**src/rtl/ctrl_pkg.sv**
```systemverilog
// Shared encodings for the instruction control unit: FSM states and opcodes.
package ctrl_pkg;

    typedef enum logic [1:0] {
        IDLE   = 2'd0,
        FETCH  = 2'd1,
        DECODE = 2'd2,
        EXEC   = 2'd3
    } state_t;

    localparam logic [1:0] OP_LDI = 2'b00;
    localparam logic [1:0] OP_ADD = 2'b01;
    localparam logic [1:0] OP_SUB = 2'b10;
    localparam logic [1:0] OP_JNZ = 2'b11;

endpackage

```
**src/rtl/alu_addsub_8.sv**
```systemverilog
// Combinational 8-bit adder/subtractor; c is carry-out on add and borrow on subtract.
module alu_addsub_8 (
    input  logic [7:0] a,
    input  logic [7:0] b,
    input  logic       sub,
    output logic [7:0] y,
    output logic       c
);

    logic [8:0] w_result;

    // A 9-bit unsigned subtract sets bit 8 exactly when a < b.
    assign w_result = sub ? ({1'b0, a} - {1'b0, b}) : ({1'b0, a} + {1'b0, b});
    assign y        = w_result[7:0];
    assign c        = w_result[8];

endmodule

```
**src/rtl/instr_ctrl_unit.sv**
```systemverilog
// Multi-cycle fetch/decode/execute control stage driving an external 10-bit instruction register.
module instr_ctrl_unit
    import ctrl_pkg::*;
#(
    parameter int unsigned PC_W    = 8,
    parameter logic [7:0]  ACC_RST = 8'h00
) (
    input  logic            clk,
    input  logic            reset,
    input  logic            run,
    input  logic            instr_valid,
    output logic            ir_load,
    input  logic [1:0]      opcode,
    input  logic [7:0]      operand,
    output logic [PC_W-1:0] pc,
    output logic [7:0]      acc,
    output logic            carry,
    output logic            zero,
    output logic            busy,
    output logic            done
);

    state_t          r_state;
    state_t          w_nextState;
    logic            w_irLoad;
    logic [1:0]      r_op;
    logic [7:0]      r_operand;
    logic [PC_W-1:0] r_pc;
    logic [PC_W-1:0] w_pcInc;
    logic [7:0]      r_acc;
    logic            r_carry;
    logic            r_zero;
    logic            r_done;
    logic            w_aluSub;
    logic [7:0]      w_aluY;
    logic            w_aluC;

    assign w_aluSub = (r_op == OP_SUB);
    assign w_pcInc  = r_pc + PC_W'(1);

    alu_addsub_8 u_alu (
        .a   (r_acc),
        .b   (r_operand),
        .sub (w_aluSub),
        .y   (w_aluY),
        .c   (w_aluC)
    );

    always_ff @(posedge clk) begin
        if (reset) begin
            r_state <= IDLE;
        end else begin
            r_state <= w_nextState;
        end
    end

    // The load-select is only raised while fetching with run still held, so one load per instruction.
    always_comb begin
        w_nextState = r_state;
        w_irLoad    = 1'b0;
        case (r_state)
            IDLE: begin
                if (run) begin
                    w_nextState = FETCH;
                end
            end
            FETCH: begin
                if (!run) begin
                    w_nextState = IDLE;
                end else if (instr_valid) begin
                    w_irLoad    = 1'b1;
                    w_nextState = DECODE;
                end
            end
            DECODE: begin
                w_nextState = EXEC;
            end
            EXEC: begin
                w_nextState = run ? FETCH : IDLE;
            end
            default: begin
                w_nextState = IDLE;
            end
        endcase
    end

    always_ff @(posedge clk) begin
        if (reset) begin
            r_op      <= OP_LDI;
            r_operand <= 8'h00;
        end else if (r_state == DECODE) begin
            r_op      <= opcode;
            r_operand <= operand;
        end
    end

    // Architectural state only changes on the edge leaving EXEC; a reset on that edge discards the instruction.
    always_ff @(posedge clk) begin
        if (reset) begin
            r_pc    <= '0;
            r_acc   <= ACC_RST;
            r_carry <= 1'b0;
            r_zero  <= (ACC_RST == 8'h00);
            r_done  <= 1'b0;
        end else begin
            r_done <= (r_state == EXEC);
            if (r_state == EXEC) begin
                case (r_op)
                    OP_LDI: begin
                        r_acc  <= r_operand;
                        r_zero <= (r_operand == 8'h00);
                        r_pc   <= w_pcInc;
                    end
                    OP_ADD, OP_SUB: begin
                        r_acc   <= w_aluY;
                        r_carry <= w_aluC;
                        r_zero  <= (w_aluY == 8'h00);
                        r_pc    <= w_pcInc;
                    end
                    default: begin
                        r_pc <= r_zero ? w_pcInc : r_operand[PC_W-1:0];
                    end
                endcase
            end
        end
    end

    assign ir_load = w_irLoad;
    assign pc      = r_pc;
    assign acc     = r_acc;
    assign carry   = r_carry;
    assign zero    = r_zero;
    assign busy    = (r_state != IDLE);
    assign done    = r_done;

endmodule

```
**config.mk**
```make
export PLATFORM = asap7
export DESIGN_NAME = instr_ctrl_unit
export DESIGN_NICKNAME = d
export VERILOG_FILES = /design/src/rtl/ctrl_pkg.sv /design/src/rtl/alu_addsub_8.sv /design/src/rtl/instr_ctrl_unit.sv
export SDC_FILE = /design/constraint.sdc
export NUM_CORES = 1
export LEC_CHECK = 0
export BUFFER_PORTS_ARGS = -buffer_cell BUFx2_ASAP7_75t_R
export CAP_MARGIN = 30
export CELL_PAD_IN_SITES_DETAIL_PLACEMENT = 2
export CELL_PAD_IN_SITES_GLOBAL_PLACEMENT = 2
export CORE_UTILIZATION = 37
export CORNER = BC
export CTS_CLUSTER_SIZE = 12
export DETAILED_ROUTE_END_ITERATION = 12
export PLACE_DENSITY_LB_ADDON = 0.1
export RECOVER_POWER = 100
export SLEW_MARGIN = 20
export SYNTH_ARGS = -nofsm -noshare
export SYNTH_HDL_FRONTEND = slang
export SYNTH_SLANG_ARGS = --single-unit
```
**constraint.sdc**
```tcl
# times in ps, capacitances in fF
create_clock -name clk -period 320 [get_ports clk]
set_input_delay 16 -clock clk [delete_from_list [all_inputs] [get_ports clk]]
set_output_delay 16 -clock clk [all_outputs]
set_load 5 [all_outputs]
```
=== After elaboration in Yosys (flattened, before gate mapping) ===
Cells that the tools add are included.

* Shift-type cells: 0
* Mux-type cells: 13
* Bitwise gates (word level): 0
* Equal/unequal tests: 7
* $mul: 0
* $lt $le $gt $ge: 0
* Divide/modulo/power cells: 0
* Reduce and logical (&&, ||, !) cells: 11
* Add/subtract/negate cells: 3

{| class="wikitable"
|+ Operators by type and width
! operator !! count
|-
| 8-bit zero test || 2
|-
| 8-bit two-way mux || 2
|-
| 8-bit one-hot mux with 2 select lines || 1
|-
| 8-bit by 8-bit adder with 9-bit output || 1
|-
| 9-bit two-way mux || 1
|-
| 8-bit by 8-bit subtractor with 9-bit output || 1
|-
| 8-bit by 1-bit adder with 8-bit output (second input constant) || 1
|-
| 2-bit one-hot mux with 4 select lines || 1
|-
| 2-bit equality test (second input constant) || 3
|-
| 2-bit two-way mux || 3
|-
| 2-bit AND reduction || 3
|-
| 2-bit by 1-bit equality test with 1-bit output (second input constant) || 2
|-
| 2-bit zero test || 2
|-
| 1-bit two-way mux || 4
|-
| 2-bit nonzero test || 2
|-
| 3-bit != test (second input constant) || 1
|-
| 3-bit OR reduction || 1
|-
| 2-bit != test (second input constant) || 1
|-
| 1-bit one-hot mux with 2 select lines || 1
|-
| 2-bit OR reduction || 1
|}

* RAM bits: 0
* Bits in registers: 31
* Word-level logic and storage cells: 42
* Memories kept: 0
* Input bits: 14
* Output and inout port bits: 21
* Bits in read-only memories: 0
* Bits in latches: 0

=== Logic depth before layout (Yosys ltp) ===
Gate-level depths: netlist of run 1.

* Depth in word-level cells: 4
* Gate-level depth with buffers: 11
* Gate-level depth less buffers: 11

=== By module ===
From an unflattened synthesis of run 1, not the netlist that was laid out.

* Cells, all modules: 262
* Area total of the unflattened synthesis: 32.295 um^2

{| class="wikitable"
|+ Modules (own cells, without submodules)
! module !! area each (um^2) !! cells an instance !! instances
|-
| instr_ctrl_unit || 24.101 || 194 || 1
|-
| alu_addsub_8 || 8.194 || 68 || 1
|}

=== Worst setup path after synthesis of run 1 ===
OpenSTA, ideal clock, no wires.

* Path kind: flip-flop to flip-flop
* Start: reg r_op[1]
* End: reg r_zero (netlist: zero)
* Arrival time: 289.3 ps
* Path buffers: 0
* Path slack: 15.7 ps
* Period minus slack after synthesis: 304.3 ps
* Cell stages (with the launch flop): 12
* Cell sequence: DFFHQNx1 -> INVx6 -> AO21x1 -> XNOR2x2 -> FAx1 -> XNOR2x2 -> XNOR2x2 -> OA211x2 -> AND4x1 -> OA211x2 -> AND3x1 -> OA21x2

* Longest elaborated chain between the ends: 4
* Elaborated cells between the ends (all ways): 9
* Those cells by class: eq/ne (2); mux (2); reduce/logical (5)

{| class="wikitable"
|+ Ends and longest elaborated chain
! element !! RTL line !! RTL
|-
| start: declaration || instr_ctrl_unit.sv:26 || <nowiki>logic [1:0] r_op;</nowiki>
|-
| start signal: assignment || instr_ctrl_unit.sv:92 || <nowiki>r_op <= opcode;</nowiki>
|-
| 2-bit equality test or 2-bit by 1-bit equality test with 1-bit output (tied branches) || instr_ctrl_unit.sv:38, instr_ctrl_unit.sv:108 ||
|-
| 9-bit two-way mux or 2-bit OR reduction (tied branches) || alu_addsub_8.sv:13, instr_ctrl_unit.sv:108 ||
|-
| 8-bit zero test or 2-bit nonzero test (tied branches) || -- ||
|-
| 1-bit one-hot mux with 2 select lines or 2-bit AND reduction (tied branches) || -- ||
|-
| end signal: assignment || instr_ctrl_unit.sv:103 || <nowiki>r_zero <= (ACC_RST == 8'h00);</nowiki>
|-
| end signal: assignment || instr_ctrl_unit.sv:111 || <nowiki>r_zero <= (r_operand == 8'h00);</nowiki>
|-
| end signal: assignment || instr_ctrl_unit.sv:117 || <nowiki>r_zero <= (w_aluY == 8'h00);</nowiki>
|-
| end: declaration || instr_ctrl_unit.sv:32 || <nowiki>logic r_zero;</nowiki>
|}

Parallel ways exist; a longest one is shown, timed or not.
A chain may end at the register's enable or synchronous reset.

=== Final worst setup path of run 1 ===
Ends and elaborated chain as after synthesis.

==> qor.csv, run 1 <==
stage;metric;value;unit
routing;starting DRC count in detailed routing;55;
setup_path;crit start category;register;
grt;M3 Resource Use GR;14.5;%
setup_path;WP data required;351;ps
routing;WL M2;348;um
yosys;XOR/XNOR Fraction of Synth Area;10.3;%
grt;first-pass GRT wire length;1.23;mm
job;max-cap viol count;0;
routing;Routed Antenna Nets;0;
routing;WL final;770;um
cells_and_area;share of cells above drive strength 1;48.9;%
die;die width;11.4;um
sta;Final period util;93.7;%
placement;PortBufs;34;
clocking;Root Driver;BUFx2;
yosys;largest family of logic cells by synthesized area;compound AO/OA/AOI/OAI gates;
grt;most used routing layer;M2;
die;Starting Density;38.1;%
sta;RSZ-0062 raised after global routing;no;
die;Die Height;11.4;um
routing;Wirelength per Cell;2.03;um
clocking;Inserted Clock Buffers;5;
setup_path;Critical Path End Type;register;
sta;fin worst setup slack;20.2;ps
yosys;mapped cell area;32.9;um2
grt;vias in the first global route;2513;
pwr;Clk pwr share;26.3;%
yosys;simple-gate portion of the synthesized area;21.6;%
die;Placeable Area;86.3;um2
cells_and_area;Area Overhead vs Synth;16.5;%
setup_path;CP Max Fanout;9;
yosys;dominant cell type by area after synthesis;DFFHQNx1;
placement;GP Congestion;0.541;
sta;Hold Slack;0.717;ps
yosys;dominant synthesized flop cell;DFFHQNx1;
yosys;syn avg cell area;0.125;um2
pwr;Final Power;0.000394;W
pwr;combinational fraction of design power;34.8;%
clocking;Max Root-Sink Buffers;2;
yosys;Synth Instances;264;
sta;final setup vio count;0;
yosys;part of the Yosys area used for sequential elements;27.5;%
grt;M4 Usage GRT;1.77;%
routing;via count;2534;
clocking;CTS tree;built;
outcome;outcome;completed;
clocking;post-CTS sizing;0;
die;io pins;35;
yosys;YS warnings;1;
pwr;worst vdd ir;0.00210;V
pwr;switching share of power;30.0;%
clocking;Worst-Skew Late Latency;38;ps
placement;post-detail-place hpwl;578;um
grt;M2 Resource Use GR;16.7;%
sta;Hold Vio Cnt, Final;0;
pwr;NetSw;0.000118;W
cells_and_area;nets@finish;325;
yosys;Compound-Gate Fraction of Synth Area;31.4;%
cells_and_area;final instance area;38.3;um2
die;num rows;34;
grt;gr usage total;7.19;%
yosys;Yosys reg bits;31;
clocking;total clock sinks;31;
yosys;Synth area leaders;DFFHQNx1 (27%), OA211x2 (8.5%), XNOR2x2 (7.3%);
yosys;count of different cell masters after synthesis;35;
die;Die ar.;131;um2
sta;Slew Limit Fails;0;
placement;area post-placement;36.7;um2
clocking;htree depth;2;
setup_path;CP Class;register to register;
yosys;Post-synth ARST share;0;%
pwr;Int Power;0.000276;W
sta;crit path time final;300;ps
yosys;syn nets;279;
hold_path;Hold Crit Class;primary input to register;
cells_and_area;Antenna diodes;0;
pwr;cell area power density;10300;nW/um2
placement;pre-CTS WS;16.8;ps
sta;worst slew pin tran;104;ps
sta;Setup Skew;2.98;ps
pwr;share of power burned in registers;39.0;%
grt;largest net degree at the start of global routing;20;
sta;Max Clk Rate;3340;MHz
grt;GR Overflow Total;0;
setup_path;Arr. time, crit path;331;ps
routing;vias per cell;6.69;
sta;setup TNS;0;ps
pwr;LEAKAGE;26.2;nW
yosys;adder-cell share of the synthesized area;1.82;%
clocking;clock slew at reported path FFs;24;ps
routing;first-pass iteration count of the detailed router;3;
sta;slew margin rel.;67.4;%
routing;M3 WL;374;um
yosys;Synth top area share;27.5;%
routing;DRC errors left;0;
routing;M4 Wirelength;29;um
==> synthesized netlist by cell type (2+ instances only) <==
| library cell | n |
|---|---|
| DFFHQNx1 | 31 |
| INVx1 | 29 |
| OA211x2 | 24 |
| AO21x1 | 23 |
| AND2x2 | 17 |
| XNOR2x2 | 15 |
| OR2x2 | 14 |
| NAND2x1 | 12 |
| OA21x2 | 11 |
| OR3x1 | 11 |
| AND3x1 | 9 |
| BUFx2 | 9 |
| AOI211x1 | 8 |
| NOR2x1 | 7 |
| AO32x1 | 5 |
| XOR2x2 | 5 |
| AOI21x1 | 4 |
| OAI21x1 | 4 |
| MAJx2 | 3 |
| OR4x1 | 3 |
| AND4x1 | 2 |
| AO22x1 | 2 |
| AOI221x1 | 2 |
| BUFx6f | 2 |
| OAI22x1 | 2 |
==> what timing repair did <==
action                    CTS  global route
setup buffers               0             0
hold buffers               12             0
hold endpoints to repair   11             0
==> power by group through the flow <==
stage	combinational (W)	sequential [W]	clock [W]
6_report	0.000137	0.000154	0.000103
5_1_grt	0.000143	0.000154	0.000110
4_1_cts	0.000138	0.000154	0.000105
3_5_place_dp	0.000134	0.000160	0
3_3_place_gp	0.000134	0.000160	0
2_1_floorplan	0.000121	0.000158	0
==> critical path, stage by stage (launching register included) <==
cell and delay, ps:
DFFHQNx1 51, INVx6 12, AO21x1 23, XNOR2x2 33, FAx1 28, XNOR2x2 30
XNOR2x2 21, OA211x2 19, AND4x1 22, OA211x2 20, AND3x1 18, OA21x2 16
==> routing by layer <==
metal / up-vias / part of all wire [%]
M1: 1016 / -
M2: 1402 / 45
M3: 90 / 49
M4: 26 / 3.8
M5: 0 / 2.3
M6: 0 / 0
M7: - / 0
==> sequential cells by signal (all words and copies together) (netlist names) <==
name / cells
r_operand: 8
acc: 8
carry: 1
r_state: 2
zero: 1
pc: 8
done: 1
r_op: 2
==> final timing paths <==
| check | start | end | slack (ps) | cells past startpoint |
|---|---|---|---|---|
| max | r_op[1] | zero | 20 | 11 |
| min | reset | acc[5] | 0.7 | 2 |
| max reg2reg | r_op[1] | zero | 20 | 11 |
| min reg2reg | acc[7] | acc[7] | 49 | 2 |
==> per-stage QoR <==
step	instances	utilization, %
finish	379	44.4
global route	379	44.4
CTS	379	44.4
detailed placement	359	42.6
global placement	359	42.6
floorplan	264	-
==> final cells by class <==
class,count,area (um2)
clock buffer,8,0.744
fill,590,48.0
inverter,30,1.39
multi-input combinational,191,21.4
sequential,31,9.04
tap,68,1.98
timing repair buffer,51,3.75
==> cell usage in the layout, fill, tap and decap left out, types with 12 or more instances in the layout <==
cell type / n
OA211x2: 24
AND2x2: 17
OR2x2: 14
BUFx2: 56
NAND2x1: 12
XNOR2x2: 15
DFFHQNx1: 31
AO21x1: 23
INVx1: 29
==> logic make-up after synthesis <==
| group | Yosys count |
|---|---|
| AO/OA/AOI/OAI | 88 |
| XOR/XNOR | 21 |
| adder cells (fa/ha/maj) | 4 |
| buffers and inverters | 42 |
| flip-flops | 31 |
| AND/OR/NAND/NOR | 78 |
Power figures use the tool's default switching activity.
==> run 2, diff against run 1 <==
--- a/config.mk
+++ b/config.mk
@@ -15,6 +15,7 @@
 export DETAILED_ROUTE_END_ITERATION = 12
 export PLACE_DENSITY_LB_ADDON = 0.1
 export RECOVER_POWER = 100
+export REMOVE_ABC_BUFFERS = 1
 export SLEW_MARGIN = 20
 export SYNTH_ARGS = -nofsm -noshare
 export SYNTH_HDL_FRONTEND = slang
==> run 2 against run 1 <==
Compared with the run above: hold slack gained 1.2 ps; sequential cell count is the same; fmax shrank 0.60%; clock power shrank 18%; utilization shrank 0.10 points; clock skew grew 0.73 ps.
==> qor.csv, run 2 (same netlist as run 1, synthesis figures left out) <==
stage;metric;value;unit
outcome;outcome;completed;
sta;final setup vio count;0;
pwr;worst vdd ir;0.00166;V
die;num rows;34;
cells_and_area;Antenna diodes;0;
grt;most used routing layer;M2;
pwr;switching share of power;32.0;%
clocking;Max Root-Sink Buffers;2;
sta;Hold Vio Cnt, Final;0;
routing;DRC errors left;0;
setup_path;most used cell, CP;XNOR2x2;
placement;post-detail-place hpwl;568;um
cells_and_area;Area Overhead vs Synth;16.2;%
clocking;Worst-Skew Late Latency;39;ps
clocking;total clock sinks;31;
grt;first-pass GRT wire length;1.23;mm
setup_path;Top delay family on crit path;XOR/XNOR gates;
pwr;Clk pwr share;22.5;%
sta;RSZ-0062 raised after global routing;no;
setup_path;CP Cell Sequence;INVx6 > AO21x1 > XNOR2x2 > FAx1 > XNOR2x2 > XNOR2x2 > OA211x2 > AND4x1 > OA211x2 > AND3x1 > OA21x2;
cells_and_area;nets@finish;326;
cells_and_area;commonest non-fill, non-tap cell in the layout;BUFx2;
placement;Post-Place Cells;359;
sta;worst slew pin tran;105;ps
sta;Slew Limit Fails;0;
grt;vias in the first global route;2548;
pwr;Final Power;0.000374;W
sta;slew margin rel.;67.1;%
cells_and_area;post-route insts no fill;380;
grt;largest net degree at the start of global routing;20;
grt;M3 Resource Use GR;14.9;%
clocking;htree depth;2;
die;Placeable Area;86.3;um2
setup_path;slowest stage delay, CP;52;ps
sta;Setup Skew;3.71;ps
pwr;NetSw;0.000120;W
setup_path;Arr. time, crit path;332;ps
routing;Wirelength per Cell;1.96;um
pwr;LEAKAGE;26.0;nW
placement;area post-placement;36.7;um2
routing;vias per cell;6.72;
die;Die Height;11.4;um
pwr;Int Power;0.000255;W
routing;Routed Antenna Nets;0;
setup_path;WP data required;351;ps
clocking;Inserted Clock Buffers;5;
placement;GP Congestion;0.542;
clocking;Root Driver;BUFx2;
clocking;post-CTS sizing;0;
grt;M2 Resource Use GR;16.1;%
sta;Max Clk Rate;3320;MHz
setup_path;crit start category;register;
die;Starting Density;38.1;%
hold_path;Hold Crit Class;primary input to register;
setup_path;CP Class;register to register;
routing;first-pass iteration count of the detailed router;2;
routing;via count;2554;
job;max-cap viol count;0;
routing;WL final;745;um
die;io pins;35;
pwr;share of power burned in registers;41.0;%
sta;Final period util;94.3;%
clocking;CTS tree;built;
clocking;clock slew at reported path FFs;25;ps
die;Die ar.;131;um2
setup_path;CP max-delay cell;DFFHQNx1;
sta;crit path time final;302;ps
setup_path;CP Max Fanout;9;
grt;gr usage total;7.15;%
routing;starting DRC count in detailed routing;60;
cells_and_area;final instance area;38.2;um2
cells_and_area;Layout fillers;583;
die;die width;11.4;um
pwr;cell area power density;9800;nW/um2
cells_and_area;share of cells above drive strength 1;49.0;%
grt;GR Overflow Total;0;
pwr;combinational fraction of design power;36.5;%
sta;setup TNS;0;ps
cells_and_area;commonest non-fill, non-tap cells in the layout;BUFx2 (56), DFFHQNx1 (31), INVx1 (29), OA211x2 (24), AO21x1 (23);
placement;PortBufs;34;
setup_path;Critical Path End Type;register;
grt;M4 Usage GRT;2.07;%
setup_path;Buf/Inv on CP;1;
## run 2: changes by cell type in the layout (fill, tap and decap cells not counted)
cell / before / now
INVx3: 0 / 2
BUFx12: 1 / 0
## run 2: routing by layer
metal | vias up | share of wire (%) | wire length [um]
M6 | 0 | 0 | 0
M4 | 19 | 4.6 | 34
M2 | 1432 | 44 | 330
M1 | 1018 | - | -
M7 | - | 0 | 0
M5 | 0 | 1.9 | 14
M3 | 85 | 49 | 365
## run 2: layout make-up
cell class / instances / area (um2) / share of cell area (%)
clock buffers: 6 / 0.437 / 1.15
clock inverters: 2 / 0.146 / 0.382
inverters: 30 / 1.39 / 3.63
multi-input cells: 191 / 21.4 / 56.0
flip-flops and latches: 31 / 9.04 / 23.7
well taps: 68 / 1.98 / 5.19
repair buffers: 52 / 3.82 / 10.0
## run 2: per-stage QoR
| stage | hold WS (ps) | util [%] | setup slack, ps |
|---|---|---|---|
| 2_1_floorplan | 10.7 | - | 15.4 |
| 3_3_place_gp | 38.1 | 42.6 | 20.6 |
| 3_5_place_dp | 38.5 | 42.6 | 16.9 |
| 4_1_cts | 0.676 | 44.3 | 17.9 |
| 5_1_grt | 0.866 | 44.3 | 9.96 |
| 6_report | 1.96 | 44.3 | 18.4 |
## run 2: power by group through the flow
| stage | Sequential (W) | Clock (W) | Combinational [W] |
|---|---|---|---|
| floorplan | 0.000160 | 0 | 0.000116 |
| global placement | 0.000159 | 0 | 0.000134 |
| detailed placement | 0.000159 | 0 | 0.000134 |
| CTS | 0.000153 | 0.0000864 | 0.000137 |
| global route | 0.000154 | 0.0000900 | 0.000143 |
| finish | 0.000153 | 0.0000842 | 0.000137 |
## run 2: worst min-delay path: stages
cell and delay [ps]:
BUFx2 11, AND4x1 13, INVx1 7, AOI21x1 7
## run 2: path summary, 6_finish.rpt
check / from / to / slack, ps / cells past startpoint
hold / removal: instr_valid / r_state[1] / 2 / 4
hold reg to reg: acc[7] / acc[7] / 47 / 2
setup / recovery: r_op[1] / zero / 18 / 11
setup reg to reg: r_op[1] / zero / 18 / 11
## run 2: repair_timing
action | 4_1_cts | 5_1_grt
hold buffers | 12 | 1
hold endpoints to repair | 11 | 1
setup buffers | 0 | 0
==> run 3, diff against run 2 <==
--- a/config.mk
+++ b/config.mk
@@ -14,7 +14,7 @@
 export CTS_CLUSTER_SIZE = 12
 export DETAILED_ROUTE_END_ITERATION = 12
 export PLACE_DENSITY_LB_ADDON = 0.1
-export RECOVER_POWER = 100
+export RECOVER_POWER = 50
 export REMOVE_ABC_BUFFERS = 1
 export SLEW_MARGIN = 20
 export SYNTH_ARGS = -nofsm -noshare
==> run 3 against run 2 <==
Compared with the run above: global-route usage is the same; hold slack lost 0.29 ps; final cell count is the same; worst setup slack lost 0.58 ps; non-clock buffer count is the same; register-to-register slack is essentially flat; cell area is essentially flat; critical path depth is the same.
==> qor.csv, run 3 (same netlist as run 1, synthesis figures left out) <==
stage;metric;value;unit
outcome;outcome;completed;
sta;final setup vio count;0;
sta;Final period util;94.4;%
pwr;Int Power;0.000255;W
setup_path;Critical Path End Type;register;
routing;WL M2;329;um
clocking;total clock sinks;31;
routing;WL final;746;um
routing;starting DRC count in detailed routing;71;
sta;crit path time final;302;ps
clocking;Root Driver;BUFx2;
job;max-cap viol count;0;
pwr;Clk pwr share;22.5;%
grt;GR Overflow Total;0;
pwr;combinational fraction of design power;36.5;%
cells_and_area;commonest non-fill, non-tap cells in the layout;BUFx2 (54), DFFHQNx1 (31), INVx1 (29), OA211x2 (24), AO21x1 (23);
hold_path;hold endpoint;r_state[1];
cells_and_area;Area Overhead vs Synth;16.3;%
routing;Wirelength per Cell;1.96;um
routing;via count;2560;
routing;M4 Wirelength;37;um
setup_path;origin of the critical flop-to-flop path;r_op[1];
setup_path;r2r endpoint;zero;
die;die width;11.4;um
clocking;htree depth;2;
clocking;Worst-Skew Late Latency;39;ps
setup_path;WP data required;351;ps
setup_path;CP Max Fanout;9;
placement;area post-placement;36.7;um2
setup_path;crit start category;register;
pwr;cell area power density;9800;nW/um2
pwr;worst vdd ir;0.00167;V
setup_path;CP Class;register to register;
sta;Setup Skew;4.00;ps
cells_and_area;Layout fillers;583;
sta;Hold Slack;1.67;ps
cells_and_area;nets@finish;326;
grt;vias in the first global route;2548;
setup_path;Arr. time, crit path;333;ps
grt;first-pass GRT wire length;1.23;mm
clocking;CTS tree;built;
clocking;Max Root-Sink Buffers;2;
sta;Slew Limit Fails;0;
clocking;clock slew at reported path FFs;25;ps
clocking;post-CTS sizing;0;
die;Die ar.;131;um2
routing;first-pass iteration count of the detailed router;2;
cells_and_area;post-route insts no fill;380;
pwr;LEAKAGE;26.1;nW
grt;largest net degree at the start of global routing;20;
grt;gr usage total;7.15;%
die;Placeable Area;86.3;um2
sta;Max Clk Rate;3310;MHz
routing;M3 WL;364;um
hold_path;Hold Crit Class;primary input to register;
hold_path;Hold Crit Depth;4;
die;io pins;35;
placement;post-detail-place hpwl;568;um
die;Die Height;11.4;um
sta;RSZ-0062 raised after global routing;no;
die;Starting Density;38.1;%
pwr;switching share of power;32.0;%
placement;PortBufs;34;
setup_path;R2R Setup Slk;18;ps
pwr;NetSw;0.000120;W
cells_and_area;Antenna diodes;0;
cells_and_area;final instance area;38.2;um2
pwr;share of power burned in registers;40.9;%
placement;GP Congestion;0.542;
cells_and_area;post-layout util;44.3;%
routing;Routed Antenna Nets;0;
cells_and_area;share of cells above drive strength 1;49.0;%
die;num rows;34;
clocking;Inserted Clock Buffers;5;
routing;vias per cell;6.74;
placement;Post-Place Cells;359;
cells_and_area;FF/Latch Area;9.04;um2
sta;Hold Vio Cnt, Final;0;
sta;worst slew pin tran;105;ps
routing;DRC errors left;0;
setup_path;cell count of the worst reg-to-reg path;11;
sta;setup TNS;0;ps
cells_and_area;commonest non-fill, non-tap cell in the layout;BUFx2;
cells_and_area;area occupied by multi-input gates;21.4;um2
hold_path;min-delay src;instr_valid;
sta;slew margin rel.;67.2;%
==> run 3: cell count changes in the layout (fill, tap and decap cells not counted) <==
cell	delta
BUFx2	-2
BUFx3	+2
==> run 3: worst max-delay path by stage <==
stage          slack (ps)    to  depth (start not counted)  startpoint
3_3_place_gp           21  zero                         11     r_op[1]
5_1_grt                10  zero                         11     r_op[1]
6_report               18  zero                         11     r_op[1]
2_1_floorplan          15  zero                         11     r_op[1]
4_1_cts                18  zero                         11     r_op[1]
3_5_place_dp           17  zero                         11     r_op[1]
==> run 3: critical path, stage by stage, from the launching register on <==
cell,delay (ps)
DFFHQNx1,52
INVx6,12
AO21x1,23
XNOR2x2,33
FAx1,28
XNOR2x2,30
XNOR2x2,21
OA211x2,19
AND4x1,22
OA211x2,20
AND3x1,18
OA21x2,16
==> run 3: area by class of cell <==
class | count | share of cell area [%]
inverter | 30 | 3.62
clock buffer | 6 | 1.14
timing repair buffer | 52 | 10.1
clock inverter | 2 | 0.381
tap | 68 | 5.19
multi-input combinational | 191 | 55.9
sequential | 31 | 23.6
==> run 3: power groups by stage <==
stage / combinational [W] / sequential (W) / clock (W)
floorplan: 0.000116 / 0.000160 / 0
global placement: 0.000134 / 0.000159 / 0
detailed placement: 0.000134 / 0.000159 / 0
CTS: 0.000137 / 0.000153 / 0.0000864
global route: 0.000143 / 0.000154 / 0.0000900
finish: 0.000137 / 0.000153 / 0.0000844
==> run 3: metal layers <==
layer | global-route usage, % | share of wire, % | vias to the layer above
M4 | 2.07 | 5.0 | 19
M6 | 0 | 0 | 0
M7 | 0 | 0 | -
M1 | - | - | 1018
M2 | 16.1 | 44 | 1436
M3 | 14.9 | 49 | 87
M5 | 1.43 | 2.0 | 0
==> run 3: repair_timing <==
item,in CTS,in global routing
hold buffers,12,1
setup buffers,0,0
endpoints found under the hold margin,11,1
==> run 3: stage by stage <==
step                      power, W  setup WS, ps
after floorplan           0.000276          15.4
after global placement    0.000293          20.6
after detailed placement  0.000293          16.9
after CTS                 0.000377          17.9
after global routing      0.000387          9.54
final                     0.000375          17.8
